===== src/rtl/serial_audio_stereo_interleaver_if.sv =====
// Handshake bundle between a stereo-frame producer, the interleaver and the
// downstream word consumer (serial_audio_encoder).
interface serial_audio_stereo_interleaver_if #(
    parameter int audio_width = 32
);
    // Both sides use valid/ready: a transfer happens on the rising clk edge where
    // valid && ready; valid never waits for ready, and data holds while valid && !ready.
    logic                   i_valid;
    logic                   i_ready;
    logic [audio_width-1:0] i_left;
    logic [audio_width-1:0] i_right;
    logic                   o_valid;
    logic                   o_ready;
    logic                   o_is_left;
    logic [audio_width-1:0] o_audio;

    modport master (
        output i_valid, i_left, i_right, o_ready,
        input  i_ready, o_valid, o_is_left, o_audio
    );

    modport slave (
        input  i_valid, i_left, i_right, o_ready,
        output i_ready, o_valid, o_is_left, o_audio
    );
endinterface


===== src/rtl/serial_audio_stereo_interleaver.sv =====
// Stereo frame FIFO that replays each frame as a left word then a right word.
// Define SAI_LEVEL_EN to add the o_level frame-count output.
module serial_audio_stereo_interleaver #(
    parameter int audio_width     = 32,
    parameter int fifo_depth_log2 = 2
) (
    input  logic                         clk,
    input  logic                         reset,
    serial_audio_stereo_interleaver_if.slave bus
`ifdef SAI_LEVEL_EN
    ,
    output logic [fifo_depth_log2:0]     o_level
`endif
);
    localparam int AW    = fifo_depth_log2;
    localparam int DEPTH = 1 << AW;
    localparam logic [AW:0] PTR_ONE = {{AW{1'b0}}, 1'b1};

    typedef enum logic {PH_LEFT = 1'b0, PH_RIGHT = 1'b1} phase_e;

    logic [2*audio_width-1:0] mem_q [DEPTH];
    logic [2*audio_width-1:0] mem_d [DEPTH];
    logic [AW:0]              wr_ptr_q, wr_ptr_d;
    logic [AW:0]              rd_ptr_q, rd_ptr_d;
    phase_e                   phase_q, phase_d;

    logic                     full, empty, push, word_xfer, pop_frame;
    logic [2*audio_width-1:0] head;

    // Pointers carry a wrap bit so full and empty are distinguishable.
    assign full      = (wr_ptr_q[AW] != rd_ptr_q[AW]) && (wr_ptr_q[AW-1:0] == rd_ptr_q[AW-1:0]);
    assign empty     = (wr_ptr_q == rd_ptr_q);
    assign push      = bus.i_valid && !full;
    assign word_xfer = !empty && bus.o_ready;
    assign pop_frame = word_xfer && (phase_q == PH_RIGHT);
    assign head      = mem_q[rd_ptr_q[AW-1:0]];

    assign bus.i_ready   = !full;
    assign bus.o_valid   = !empty;
    assign bus.o_is_left = (phase_q == PH_LEFT);
    assign bus.o_audio   = empty ? '0 :
                           (phase_q == PH_LEFT) ? head[2*audio_width-1:audio_width]
                                                : head[audio_width-1:0];

    always_comb begin
        mem_d    = mem_q;
        wr_ptr_d = wr_ptr_q;
        rd_ptr_d = rd_ptr_q;
        phase_d  = phase_q;
        if (push) begin
            mem_d[wr_ptr_q[AW-1:0]] = {bus.i_left, bus.i_right};
            wr_ptr_d                = wr_ptr_q + PTR_ONE;
        end
        if (word_xfer) begin
            phase_d = (phase_q == PH_LEFT) ? PH_RIGHT : PH_LEFT;
        end
        if (pop_frame) begin
            rd_ptr_d = rd_ptr_q + PTR_ONE;
        end
    end

`ifdef SAI_LEVEL_EN
    logic [AW:0] count_q, count_d;

    always_comb begin
        count_d = count_q;
        case ({push, pop_frame})
            2'b10:   count_d = count_q + PTR_ONE;
            2'b01:   count_d = count_q - PTR_ONE;
            default: count_d = count_q;
        endcase
    end

    assign o_level = count_q;

    always_ff @(posedge clk or posedge reset) begin
        if (reset) begin
            count_q <= '0;
        end else begin
            count_q <= count_d;
        end
    end
`endif

    always_ff @(posedge clk or posedge reset) begin
        if (reset) begin
            wr_ptr_q <= '0;
            rd_ptr_q <= '0;
            phase_q  <= PH_LEFT;
            for (int i = 0; i < DEPTH; i++) begin
                mem_q[i] <= '0;
            end
        end else begin
            wr_ptr_q <= wr_ptr_d;
            rd_ptr_q <= rd_ptr_d;
            phase_q  <= phase_d;
            mem_q    <= mem_d;
        end
    end
endmodule


===== src/flat_wrapper.sv =====
// flat-port wrapper written by rule: the top's interface ports become plain ports
module serial_audio_stereo_interleaver_flat 
#(
    parameter int audio_width     = 32,
    parameter int fifo_depth_log2 = 2
)
  (clk, reset, bus_i_valid, bus_i_left, bus_i_right, bus_o_ready, bus_i_ready, bus_o_valid, bus_o_is_left, bus_o_audio);
  serial_audio_stereo_interleaver_if #(.audio_width(audio_width)) bus_i ();
  input  logic clk;
  input  logic reset;
  input wire logic [$bits(bus_i.i_valid)-1:0] bus_i_valid;
  input wire logic [$bits(bus_i.i_left)-1:0] bus_i_left;
  input wire logic [$bits(bus_i.i_right)-1:0] bus_i_right;
  input wire logic [$bits(bus_i.o_ready)-1:0] bus_o_ready;
  output wire logic [$bits(bus_i.i_ready)-1:0] bus_i_ready;
  output wire logic [$bits(bus_i.o_valid)-1:0] bus_o_valid;
  output wire logic [$bits(bus_i.o_is_left)-1:0] bus_o_is_left;
  output wire logic [$bits(bus_i.o_audio)-1:0] bus_o_audio;
  assign bus_i.i_valid = bus_i_valid;
  assign bus_i.i_left = bus_i_left;
  assign bus_i.i_right = bus_i_right;
  assign bus_i.o_ready = bus_o_ready;
  assign bus_i_ready = bus_i.i_ready;
  assign bus_o_valid = bus_i.o_valid;
  assign bus_o_is_left = bus_i.o_is_left;
  assign bus_o_audio = bus_i.o_audio;
  serial_audio_stereo_interleaver #(.audio_width(audio_width), .fifo_depth_log2(fifo_depth_log2)) u_core (.clk(clk), .reset(reset), .bus(bus_i));
endmodule

===== config.mk =====
export PLATFORM = asap7
export DESIGN_NAME = serial_audio_stereo_interleaver_flat
export DESIGN_NICKNAME = d
export VERILOG_FILES = /design/src/rtl/serial_audio_stereo_interleaver_if.sv /design/src/rtl/serial_audio_stereo_interleaver.sv /design/src/flat_wrapper.sv
export SDC_FILE = /design/constraint.sdc
export NUM_CORES = 1
export LEC_CHECK = 0
export BUFFER_PORTS_ARGS = -buffer_cell BUFx2_ASAP7_75t_R
export CAP_MARGIN = 20
export CORE_MARGIN = 1
export CORE_UTILIZATION = 45
export CORNER = WC
export DETAILED_ROUTE_END_ITERATION = 10
export SYNTH_ARGS = -nofsm -noshare
export SYNTH_HDL_FRONTEND = slang
export SYNTH_SLANG_ARGS = --single-unit
export TNS_END_PERCENT = 10

===== constraint.sdc =====
# times in ps, capacitances in fF
create_clock -name clk -period 2070 [get_ports clk]
set_clock_uncertainty 10 [all_clocks]
set_input_delay 621 -clock clk [delete_from_list [all_inputs] [get_ports clk]]
set_output_delay 621 -clock clk [all_outputs]
set_load 0.5 [all_outputs]

[Yosys cells after proc, flatten, opt, wreduce, memory -nomap -nowiden]
Cells that the tools add are included.
Operators by class
  $add $sub $neg: 2
  $mul: 0
  divide/modulo/power cells: 0
  order comparisons: 3
  equal/unequal tests: 3
  shifts and indexed selects: 0
  muxes and demuxes: 9
  bitwise logic cells: 3
  reduce and logical (&&, ||, !) cells: 7
Operators with widths (count)
  bitwise mux 256 bit: 1
  2-to-1 mux 64 bit: 3
  binary-select mux 64 bit (select 2 bit): 1
  demux 64 bit (select 2 bit): 1
  2-to-1 mux 32 bit: 2
  adder 3 x 1 -> 3 bit, second input constant: 2
  greater-or-equal comparator 3 bit, second input constant: 2
  inverter 2 -> 3 bit: 2
  logical AND 1 bit: 5
  equality test 3 bit: 1
  < comparator 3 x 1 -> 1 bit, second input constant: 1
  equality test 2 bit: 1
  zero test 1 bit: 2
  2-to-1 mux 1 bit: 1
  inequality test 1 bit: 1
  inverter 1 bit: 1
Word-level totals
  flip-flop bits (word level): 263
  latch bits: 0
  memory bits (writable): 0
  ROM bits: 0
  input port bits: 68
  output and inout port bits: 35
  logic and storage cells: 34
  memories: 0

[Longest topological paths before layout]
Gate-level depths: netlist (run 1).
  depth in word-level cells: 6
  mapped depth: 7
  depth with buffers taken out: 4

[Least setup slack after synthesis (run 1)]
OpenSTA, ideal clock, no wires.
  kind: register -> output
  start point: register u_core.rd_ptr_q[0]
  end point: output bus_o_audio[10]
  arrival time: 386.4 ps
  required time: 1439.0 ps
  path slack: 1052.6 ps
  stages on the path, launching flop included: 7
  buffers on the path: 3
  cell sequence: DFFASRHQNx1 BUFx6f XOR2x1 OR3x2 BUFx3 OA211x2 BUFx4f
Between the ends
  word-level cells in the longest chain between the ends: 6
  elaborated cells between the ends (all ways): 7
RTL lines
  start: declaration: RTL line serial_audio_stereo_interleaver.sv:24  | logic [AW:0] rd_ptr_q, rd_ptr_d;
  start signal: assignment: RTL line serial_audio_stereo_interleaver.sv:95  | rd_ptr_q <= rd_ptr_d;
  inverter 2 -> 3 bit (not written as such): RTL line serial_audio_stereo_interleaver.sv:36  | assign head = mem_q[rd_ptr_q[AW-1:0]];
  binary-select mux 64 bit (select 2 bit): RTL line serial_audio_stereo_interleaver.sv:36
  2-to-1 mux 64 bit (not written as such) (2 in a row): RTL line serial_audio_stereo_interleaver.sv:36
  2-to-1 mux 32 bit: RTL line serial_audio_stereo_interleaver.sv:42  | (phase_q == PH_LEFT) ? head[2*audio_width-1:audio_width]
  2-to-1 mux 32 bit (*): RTL line serial_audio_stereo_interleaver.sv:41  | assign bus.o_audio = empty ? '0 :
  end: declaration: RTL line flat_wrapper.sv:18  | output wire logic [$bits(bus_i.o_audio)-1:0] bus_o_audio;
Every way passes the cells marked *; elsewhere a longest branch is shown, timed or not. The select of a mux whose other input is x is not followed.

[Worst setup path after layout (run 1)]
  start point: register u_core.rd_ptr_q[0]
  end point: output bus_o_audio[9]
Same word-level chain as after synthesis.

==> flow_metrics.py, run 1 <==
metrics = {
    "status": {
        "outcome": "finished clean",
    },
    "synth": {
        "synthSimpleGateAreaFrac_pct": 9.21,
        "synth.most_common_cell": "AO21x1",
        "synthXorXnorAreaFrac_pct": 0.696,
        "yosysSeqAreaShare_pct": 47.1,
        "synth_area_leaders": "DFFASRHQNx1 47%, OA21x2 12%, AO21x1 12%, INVx1 4.1%, NAND2x1 4.1%",
        "ys_types": 31,
        "netlist_area_um2": 212,
        "syn_area_per_cell_um2": 0.139,
        "yosys-top-cells-count": "288 x AO21x1, 263 x DFFASRHQNx1, 255 x OA21x2, 200 x INVx1, 100 x NAND2x1",
        "yosys.area.top_type": "DFFASRHQNx1",
        "yosys_warnings": 1,
        "synth_compound_area_share_pct": 32.0,
        "synth_adder_area_share_pct": 0,
        "syn_inst": 1525,
        "synth-seq-cells": 263,
        "synthArstFlopShare_pct": 100,
        "synth_ff_type": "DFFASRHQNx1",
        "yosysTopAreaCellShare_pct": 47.1,
        "synth_comb_area_leader": "compound AO/OA/AOI/OAI gates",
    },
    "critical_path": {
        "timing.critical_path.buf_inv": 3,
        "endpoint_kind": "output pin",
        "crit_type": "reg -> out",
        "cp_max_fo": 84,
        "slowest_delay_ps": 155,
        "start_kind": "flop",
        "cp_slowest_cell": "BUFx5",
        "cp.required_ps": 1439,
        "cp.arrival_ps": 796,
        "crit_family": "buffers and inverters",
        "worstPathCellList": "BUFx6f > BUFx5 > AND2x2 > AO21x1 > AOI22x1 > OA211x2 > BUFx2",
    },
    "run": {
        "drv_cap": 0,
    },
    "sta": {
        "rsz0062_at_grt": "no",
        "finalSetupViolCount": 0,
        "relSlewSlack_pct": 6.33,
        "final_hold_viol_count": 0,
        "timing.fmax_ghz": 0.701,
        "fin_crit_sh_pct": 68.9,
        "maxSlewViolCount": 0,
        "fin_setup_tns_ps": 0,
        "tightestPinTransition_ps": 300,
        "layout_min_cycle_time_ps": 1427,
    },
    "final_layout": {
        "multi_input_area_um2": 88.7,
        "drive_gt1_share_pct": 32.8,
        "nNetsFinal": 1840,
        "ff_latch_area_um2": 99.7,
        "synthToLayoutAreaGrowth_pct": 8.57,
        "antenna_cells": 0,
        "n_fill_cell": 2453,
    },
    "detailed_routing": {
        "vias": 14700,
        "wire_per_inst_um": 2.66,
        "ant_nets": 0,
        "vias_per_cell": 7.59,
        "routed_wl_mm": 5.17,
        "dr.first_iter.drc_count": 302,
        "post-route-drc-count": 0,
        "first_pass_iters": 4,
    },
    "hold_path": {
        "min_path_type": "reg -> reg",
    },
    "grt": {
        "track_usage_pct": 10.9,
        "grt_max_degree": 85,
        "grt_first_pass_wirelength_mm": 7.71,
        "grt_overflow": 0,
        "grt_pass1_vias": 13200,
    },
    "die": {
        "ios": 103,
        "die_area_um2": 561,
        "die_h_um": 23.7,
        "initial_core_util_pct": 45.2,
        "core_um2": 468,
        "die_w_um": 23.7,
        "rows": 80,
    },
    "clock_tree": {
        "root_buffer": "BUFx8",
        "clk_latency_ps": 125,
        "cts_buffers": 17,
        "cts.repair.resized": 0,
        "htreeDepth": 1,
        "clockBufferDepth": 3,
        "clock-sinks": 263,
        "cts_tree": "done",
        "cts_hold_buf": 0,
        "cts_setup_buffers": 0,
        "clk_pin_slew_worst_paths_ps": 23,
    },
    "power_and_ir_drop": {
        "leakage_nw": 2120,
        "ir_drop_v": 0.00154,
        "power_mw": 0.754,
        "powerDensity_nw_per_um2": 3280,
    },
    "placed_design": {
        "numPortBuffers": 102,
        "gp_congestion": 0.543,
        "dp.final_hpwl_mm": 2.98,
    },
}
power by group:
group          switching [mW]  internal (mW)
Clock                  0.0421         0.0495
Combinational           0.193          0.218
Sequential             0.0354          0.214
cell type report:
cell class                      count  share of cell area [%]
Timing Repair Buffer              125                    4.25
Clock inverter                      3                   0.127
Inverter                          200                    3.85
Tap cell                          160                    2.03
Tie cell                          263                    5.01
Clock buffer                       26                    2.73
Multi-Input combinational cell    902                    38.6
Sequential cell                   263                    43.4
cells in the final DEF, fill, tap and decap left out, drive strengths merged:
| cell type | instances |
|---|---|
| NAND2 | 101 |
| OA21 | 255 |
| XNOR2 | 6 |
| OR4 | 4 |
| TIEHI | 263 |
| XOR2 | 3 |
| AOI21 | 2 |
| NAND3 | 2 |
| AOI22 | 32 |
| OA211 | 64 |
| AND4 | 1 |
| AND3 | 5 |
| OR3 | 3 |
| OAI21 | 32 |
| INV | 203 |
| AND2 | 98 |
| DFFASRHQN | 263 |
| AO31 | 1 |
| BUF | 151 |
| NOR2 | 4 |
| AO211 | 1 |
| AO21 | 288 |
worst register-to-register path, stage by stage, from the launching register on:
cell and delay (ps):
DFFASRHQNx1 123, BUFx6f 75, BUFx5 232, XNOR2x2 92
AO31x2 130, BUFx5 152, BUFx3 127, OA21x2 109
cells by family (layout without fill, tap and decap cells):
family	count (synthesis)	after routing
other	1	263
AOI/OAI and AO/OA	675	675
xor gates and xnor gates	9	9
and+or+nand+nor	218	218
DFF	263	263
buffers and inverters	359	354
sequential cells by signal (all words and copies together), names as in the netlist:
register,cells
u_core.mem_q,256
u_core.phase_q,1
u_core.wr_ptr_q,3
u_core.rd_ptr_q,3
layer usage:
metal  share of wire, %  wire [µm]  global-route usage, %
M5                  1.8         94                   1.38
M7                    0          0                      0
M3                   52       2710                   24.0
M6                    0          0                      0
M4                  8.6        447                   2.05
M2                   37       1920                   25.4
path summary, 6_finish.rpt:
check	slack (ps)	to	cells past startpoint	from
max in group asynchronous	1243	u_core.mem_q[235]$_DFFE_PP0P_	3	reset
min in group asynchronous	529	u_core.mem_q[243]$_DFFE_PP0P_	2	reset
min reg2reg	91	u_core.mem_q[194]$_DFFE_PP0P_	2	u_core.mem_q[194]$_DFFE_PP0P_
max reg2reg	987	u_core.mem_q[201]$_DFFE_PP0P_	7	u_core.rd_ptr_q[0]$_DFFE_PP0P_
min	91	u_core.mem_q[194]$_DFFE_PP0P_	2	u_core.mem_q[194]$_DFFE_PP0P_
max	643	bus_o_audio[9]	7	u_core.rd_ptr_q[0]$_DFFE_PP0P_
per-stage QoR:
step / hold slack, ps / cells / setup WS (ps) / cell area (µm²) / utilization, %
2_1_floorplan: 88.4 / 1787 / 160 / 223 / -
3_3_place_gp: 90.7 / 1913 / 813 / 223 / 47.7
3_5_place_dp: 90.2 / 1913 / 810 / 223 / 47.7
4_1_cts: 90.8 / 1942 / 680 / 230 / 49.1
5_1_grt: 93.5 / 1942 / 645 / 230 / 49.1
6_report: 90.9 / 1942 / 643 / 230 / 49.1
No activity file was read; power rests on OpenSTA's default activity.
==> run 2, diff against run 1 <==
--- a/config.mk
+++ b/config.mk
@@ -5,6 +5,7 @@
 export SDC_FILE = /design/constraint.sdc
 export NUM_CORES = 1
 export LEC_CHECK = 0
+export ABC_AREA = 1
 export BUFFER_PORTS_ARGS = -buffer_cell BUFx2_ASAP7_75t_R
 export CAP_MARGIN = 20
 export CORE_MARGIN = 1
==> constraint.sdc (replaced) <==
# times in ps, capacitances in fF
create_clock -name clk -period 1370 [get_ports clk]
set_clock_uncertainty 10 [all_clocks]
set_input_delay 411 -clock clk [delete_from_list [all_inputs] [get_ports clk]]
set_output_delay 411 -clock clk [all_outputs]
set_load 0.5 [all_outputs]
==> flow_metrics.py, run 2 <==
metrics = {
    "status": {
        "outcome": "complete, but fails checks",
        "violations": "max-slew violations",
    },
    "detailed_routing": {
        "dr.first_iter.drc_count": 385,
        "ant_nets": 0,
        "vias_per_cell": 7.82,
        "vias": 18000,
        "post-route-drc-count": 0,
        "wire_per_inst_um": 2.91,
        "routed_wl_mm": 6.71,
        "first_pass_iters": 4,
    },
    "synth": {
        "syn_inst": 1919,
        "syn_area_per_cell_um2": 0.140,
        "synthArstFlopShare_pct": 100,
        "yosys-top-cells-count": "328 x OAI21x1, 271 x INVx1, 263 x DFFASRHQNx1, 261 x NAND2x1, 259 x NAND3x1",
        "synth_ff_type": "DFFASRHQNx1",
        "yosysTopAreaCellShare_pct": 37.2,
        "yosys_warnings": 1,
        "synth-seq-cells": 263,
        "synth.most_common_cell": "OAI21x1",
        "ys_types": 21,
        "yosys.area.top_type": "DFFASRHQNx1",
        "netlist_area_um2": 268,
        "synth_area_leaders": "DFFASRHQNx1 37%, NAND3x1 16%, OAI21x1 14%, NAND2x1 8.5%, AOI21x1 7.1%",
        "yosysSeqAreaShare_pct": 37.2,
    },
    "critical_path": {
        "reg2reg_setup_slack_ps": 420,
        "start_kind": "flop",
        "reg2reg_depth": 9,
        "r2r_end": "u_core.mem_q[138]$_DFFE_PP0P_",
        "critPathCapture": "bus_o_audio[28]",
        "cp_max_fo": 75,
        "crit_type": "reg -> out",
        "reg2reg_from": "u_core.rd_ptr_q[0]$_DFFE_PP0P_",
        "cpMostUsedCell": "AOI21x1",
        "endpoint_kind": "output pin",
        "cp-startpoint": "u_core.rd_ptr_q[0]$_DFFE_PP0P_",
        "slowest_delay_ps": 105,
        "cp_slowest_cell": "BUFx5",
        "cp.required_ps": 949,
        "cp.arrival_ps": 755,
        "worstPathCellList": "BUFx5 > BUFx6f > AO21x1 > AOI21x1 > OAI21x1 > AOI21x1 > BUFx2",
    },
    "sta": {
        "rsz0062_at_grt": "no",
        "tightestPinTransition_ps": 342,
        "timing.fmax_ghz": 0.850,
        "fin_setup_tns_ps": 0,
        "fin_hold_ws_ps": 88.2,
        "maxSlewViolCount": 29,
        "fin_crit_sh_pct": 85.9,
        "layout_min_cycle_time_ps": 1176,
        "final_hold_viol_count": 0,
        "finalSetupViolCount": 0,
        "relSlewSlack_pct": -7.02,
    },
    "clock_tree": {
        "clk_latency_ps": 126,
        "clk_pin_slew_worst_paths_ps": 23,
        "cts.repair.resized": 0,
        "root_buffer": "BUFx8",
        "htreeDepth": 1,
        "clock-sinks": 263,
        "cts_hold_buf": 0,
        "cts_buffers": 18,
        "cts_tree": "done",
        "cts_setup_buffers": 0,
        "clockBufferDepth": 3,
    },
    "placed_design": {
        "dp_cells": 2273,
        "gp_congestion": 0.583,
        "dp.final_hpwl_mm": 4.20,
        "numPortBuffers": 102,
    },
    "final_layout": {
        "n_fill_cell": 3037,
        "reg.largest.list": "u_core.mem_q x256, u_core.rd_ptr_q x3, u_core.wr_ptr_q x3",
        "nNetsFinal": 2181,
        "antenna_cells": 0,
        "final_common_cell": "OAI21x1",
        "drive_gt1_share_pct": 9.04,
        "synthToLayoutAreaGrowth_pct": 5.49,
        "largest_reg_flops": 256,
        "layoutNonFillerInstCount": 2304,
        "max_flop_register": "u_core.mem_q",
        "final_cell_mix": "328 x OAI21x1, 263 x INVx1, 263 x DFFASRHQNx1, 263 x TIEHIx1, 261 x NAND2x1",
    },
    "grt": {
        "track_usage_pct": 11.4,
        "grt_pass1_vias": 15800,
        "grt_max_degree": 76,
        "grt_overflow": 0,
        "grt_first_pass_wirelength_mm": 9.94,
    },
    "die": {
        "ios": 103,
        "rows": 90,
        "die_w_um": 26.4,
        "die_h_um": 26.4,
        "core_um2": 592,
        "die_area_um2": 697,
        "initial_core_util_pct": 45.3,
    },
    "power_and_ir_drop": {
        "leakage_nw": 2100,
        "ir_drop_v": 0.00182,
        "power_mw": 1.23,
        "powerDensity_nw_per_um2": 4350,
    },
    "hold_path": {
        "min_path_type": "reg -> reg",
    },
    "run": {
        "drv_cap": 0,
    },
}
[run 2: logic make-up (layout without fill, tap and decap cells)]
logic type	after synthesis	count (layout)	share of synthesized area (%)
compound gates	618	618	25.5
simple gates	528	528	24.3
buf+inv	499	442	12.3
flops	263	263	37.2
xor+xnor	10	10	0.599
other cells	1	263	0.0163
[run 2: worst min-delay path by stage]
stage	to	slack, ps	cells past startpoint	from
3_5_place_dp	u_core.mem_q[50]$_DFFE_PP0P_	88	3	u_core.mem_q[50]$_DFFE_PP0P_
4_1_cts	u_core.mem_q[50]$_DFFE_PP0P_	89	3	u_core.mem_q[50]$_DFFE_PP0P_
3_3_place_gp	u_core.mem_q[222]$_DFFE_PP0P_	88	3	u_core.mem_q[222]$_DFFE_PP0P_
2_1_floorplan	u_core.wr_ptr_q[2]$_DFFE_PP0P_	81	1	u_core.wr_ptr_q[2]$_DFFE_PP0P_
5_1_grt	u_core.mem_q[11]$_DFFE_PP0P_	92	3	u_core.mem_q[11]$_DFFE_PP0P_
6_report	u_core.mem_q[216]$_DFFE_PP0P_	88	3	u_core.mem_q[216]$_DFFE_PP0P_
[run 2: worst max-delay path: cells and delay by family (launching register included)]
| family | cells | cell delay (ps) |
|---|---|---|
| compound gates | 4 | 143 |
| buf+inv | 3 | 250 |
| flops | 1 | 103 |
[run 2: per-layer routing]
layer	up-vias	wire length, µm	share of wire (%)	GRT usage, %
M6	0	0	0	0
M3	965	3370	50	23.3
M4	101	573	8.5	2.03
M5	0	147	2.2	1.80
M2	10700	2620	39	28.6
M7	-	0	0	0
M1	6268	-	-	-
[run 2: power by group]
group          switching [mW]  internal (mW)
registers              0.0570          0.290
logic                   0.486          0.245
clock network          0.0670         0.0813
[run 2: final cells by class]
type	count	area, µm²	area share (%)
multi-input combinational	1156	135	47.8
tap	180	5.25	1.86
clock inverter	2	0.394	0.139
tie	263	11.5	4.07
inverter	271	12.2	4.32
sequential	263	99.7	35.3
timing repair buffer	140	11.5	4.06
clock buffer	29	6.88	2.44
[run 2: metrics by stage]
stage / utilization (%) / worst slack (ps) / cell area (µm²)
6_report: 47.7 / 194 / 283
5_1_grt: 47.7 / 196 / 283
4_1_cts: 47.7 / 250 / 283
3_5_place_dp: 46.5 / 385 / 275
3_3_place_gp: 46.5 / 385 / 275
2_1_floorplan: - / 323 / 279
==> run 3, diff against run 2 <==
--- a/config.mk
+++ b/config.mk
@@ -5,7 +5,7 @@
 export SDC_FILE = /design/constraint.sdc
 export NUM_CORES = 1
 export LEC_CHECK = 0
-export ABC_AREA = 1
+export ABC_AREA = 0
 export BUFFER_PORTS_ARGS = -buffer_cell BUFx2_ASAP7_75t_R
 export CAP_MARGIN = 20
 export CORE_MARGIN = 1
==> flow_metrics.py, run 3 (same netlist as run 1, synthesis figures left out) <==
metrics = {
    "die": {
        "ios": 103,
        "die_area_um2": 561,
        "die_w_um": 23.7,
        "rows": 80,
        "die_h_um": 23.7,
        "core_um2": 468,
        "initial_core_util_pct": 45.2,
    },
    "critical_path": {
        "start_kind": "flop",
        "r2r_end": "u_core.mem_q[166]$_DFFE_PP0P_",
        "reg2reg_from": "u_core.rd_ptr_q[0]$_DFFE_PP0P_",
        "cp.arrival_ps": 725,
        "cp-startpoint": "u_core.rd_ptr_q[0]$_DFFE_PP0P_",
        "cp_max_fo": 50,
        "endpoint_kind": "output pin",
        "reg2reg_depth": 7,
        "crit_type": "reg -> out",
        "cp.required_ps": 949,
        "reg2reg_setup_slack_ps": 484,
        "critPathCapture": "bus_o_audio[8]",
    },
    "clock_tree": {
        "cts_hold_buf": 0,
        "clk_latency_ps": 123,
        "cts.repair.resized": 0,
        "clk_pin_slew_worst_paths_ps": 22,
        "clockBufferDepth": 3,
        "clock-sinks": 263,
        "cts_tree": "done",
        "cts_buffers": 17,
        "root_buffer": "BUFx8",
        "htreeDepth": 1,
        "cts_setup_buffers": 0,
    },
    "grt": {
        "grt_max_degree": 80,
        "grt_pass1_vias": 13400,
        "track_usage_pct": 11.3,
        "grt_first_pass_wirelength_mm": 7.97,
        "grt_overflow": 0,
    },
    "placed_design": {
        "dp_cells": 1916,
        "numPortBuffers": 102,
        "postPlaceCellArea_um2": 223,
        "dp.final_hpwl_mm": 3.18,
        "gp_congestion": 0.565,
        "dp_slack_ps": 366,
    },
    "final_layout": {
        "antenna_cells": 0,
        "nNetsFinal": 1843,
        "synthToLayoutAreaGrowth_pct": 8.69,
        "drive_gt1_share_pct": 32.9,
        "max_flop_register": "u_core.mem_q",
        "reg.largest.list": "u_core.mem_q x256, u_core.rd_ptr_q x3, u_core.wr_ptr_q x3",
        "final_cell_mix": "288 x AO21x1, 263 x DFFASRHQNx1, 263 x TIEHIx1",
        "design_area_um2": 230,
        "layoutNonFillerInstCount": 1944,
        "largest_reg_flops": 256,
        "final_common_cell": "AO21x1",
    },
    "detailed_routing": {
        "dr_wl_m4_um": 462,
        "first_pass_iters": 4,
        "wire_per_inst_um": 2.76,
        "post-route-drc-count": 0,
        "dr.first_iter.drc_count": 333,
        "wl_m3_mm": 2.82,
        "m2Wirelength_mm": 1.93,
        "vias_per_cell": 7.64,
        "ant_nets": 0,
        "routed_wl_mm": 5.38,
        "vias": 14900,
    },
    "power_and_ir_drop": {
        "ir_drop_v": 0.00215,
        "p_comb_share_pct": 54.9,
        "seqPwrFrac_pct": 33.0,
        "powerDensity_nw_per_um2": 4980,
        "p_int_mw": 0.729,
        "leakage_nw": 2130,
        "p_sw_share_pct": 36.2,
        "clockPowerShare_pct": 12.1,
        "p_sw_mw": 0.414,
    },
    "sta": {
        "rsz0062_at_grt": "no",
        "timing.fmax_ghz": 0.873,
        "tightestPinTransition_ps": 261,
        "layout_min_cycle_time_ps": 1146,
        "finalSetupViolCount": 0,
        "fin_crit_sh_pct": 83.6,
        "final_hold_viol_count": 0,
        "maxSlewViolCount": 0,
        "relSlewSlack_pct": 18.4,
        "setup_ws_ps": 224,
        "fin_setup_tns_ps": 0,
    },
    "status": {
        "outcome": "finished clean",
    },
    "run": {
        "drv_cap": 0,
    },
    "hold_path": {
        "min_path_type": "reg -> reg",
    },
}
run 3: changes by cell type in the layout (fill, tap and decap cells not counted), moves of 6 or more:
cell / before / now
BUFx6f: 8 / 0
NAND2x1: 261 / 100
NAND3x1: 259 / 1
AOI22x1: 0 / 32
AOI21x1: 162 / 2
OAI21x1: 328 / 32
OA21x2: 0 / 255
AO21x1: 128 / 288
AND2x2: 1 / 98
OA211x2: 0 / 64
INVx1: 263 / 198
BUFx2: 118 / 112
run 3: routing by layer:
metal | up-vias | track usage [%] | part of all wire [%]
M7 | - | 0 | 0
M6 | 0 | 0 | 0
M5 | 0 | 2.34 | 3.0
M4 | 93 | 1.95 | 8.6
M3 | 885 | 24.8 | 52
M2 | 8631 | 25.9 | 36
M1 | 5247 | - | -
run 3: stage by stage:
| step | util, % | hold WS [ps] | power (mW) |
|---|---|---|---|
| after floorplan | - | 88.4 | 0.967 |
| after global placement | 47.8 | 90.9 | 1.00 |
| after detailed placement | 47.8 | 90.7 | 1.01 |
| after CTS | 49.2 | 91.4 | 1.15 |
| after global routing | 49.2 | 93.6 | 1.19 |
| final | 49.2 | 90.9 | 1.15 |
run 3: power by group through the flow:
stage	clock (mW)	sequential (mW)	combinational (mW)
6_report	0.139	0.378	0.629
5_1_grt	0.145	0.383	0.658
4_1_cts	0.140	0.378	0.629
3_5_place_dp	0	0.381	0.626
3_3_place_gp	0	0.381	0.624
2_1_floorplan	0	0.371	0.596
run 3: worst max-delay path, cell delays in order, from the launching register on:
cell and delay, ps:
DFFASRHQNx1 173, BUFx3 78, INVx4 42, BUFx5 89, AO21x1 67, AOI22x1 25
OA211x2 66, BUFx2 32
run 3: layout make-up:
class / count / area, µm²
fillers: 2443 / 238
flip-flops and latches: 263 / 99.7
multi-input cells: 902 / 88.7
tie cells: 263 / 11.5
repair buffers: 128 / 10.0
inverters: 200 / 8.86
clock buffers: 27 / 6.44
well taps: 160 / 4.67
clock inverters: 1 / 0.0875
run 3: worst min path at each step:
stage	from	end	slack (ps)	cells after the start
floorplan	u_core.mem_q[192]$_DFFE_PP0P_	u_core.mem_q[192]$_DFFE_PP0P_	88	2
global placement	u_core.mem_q[193]$_DFFE_PP0P_	u_core.mem_q[193]$_DFFE_PP0P_	91	2
detailed placement	u_core.mem_q[195]$_DFFE_PP0P_	u_core.mem_q[195]$_DFFE_PP0P_	91	2
global route	u_core.mem_q[201]$_DFFE_PP0P_	u_core.mem_q[201]$_DFFE_PP0P_	94	2
CTS	u_core.mem_q[198]$_DFFE_PP0P_	u_core.mem_q[198]$_DFFE_PP0P_	91	2
finish	u_core.mem_q[205]$_DFFE_PP0P_	u_core.mem_q[205]$_DFFE_PP0P_	91	2
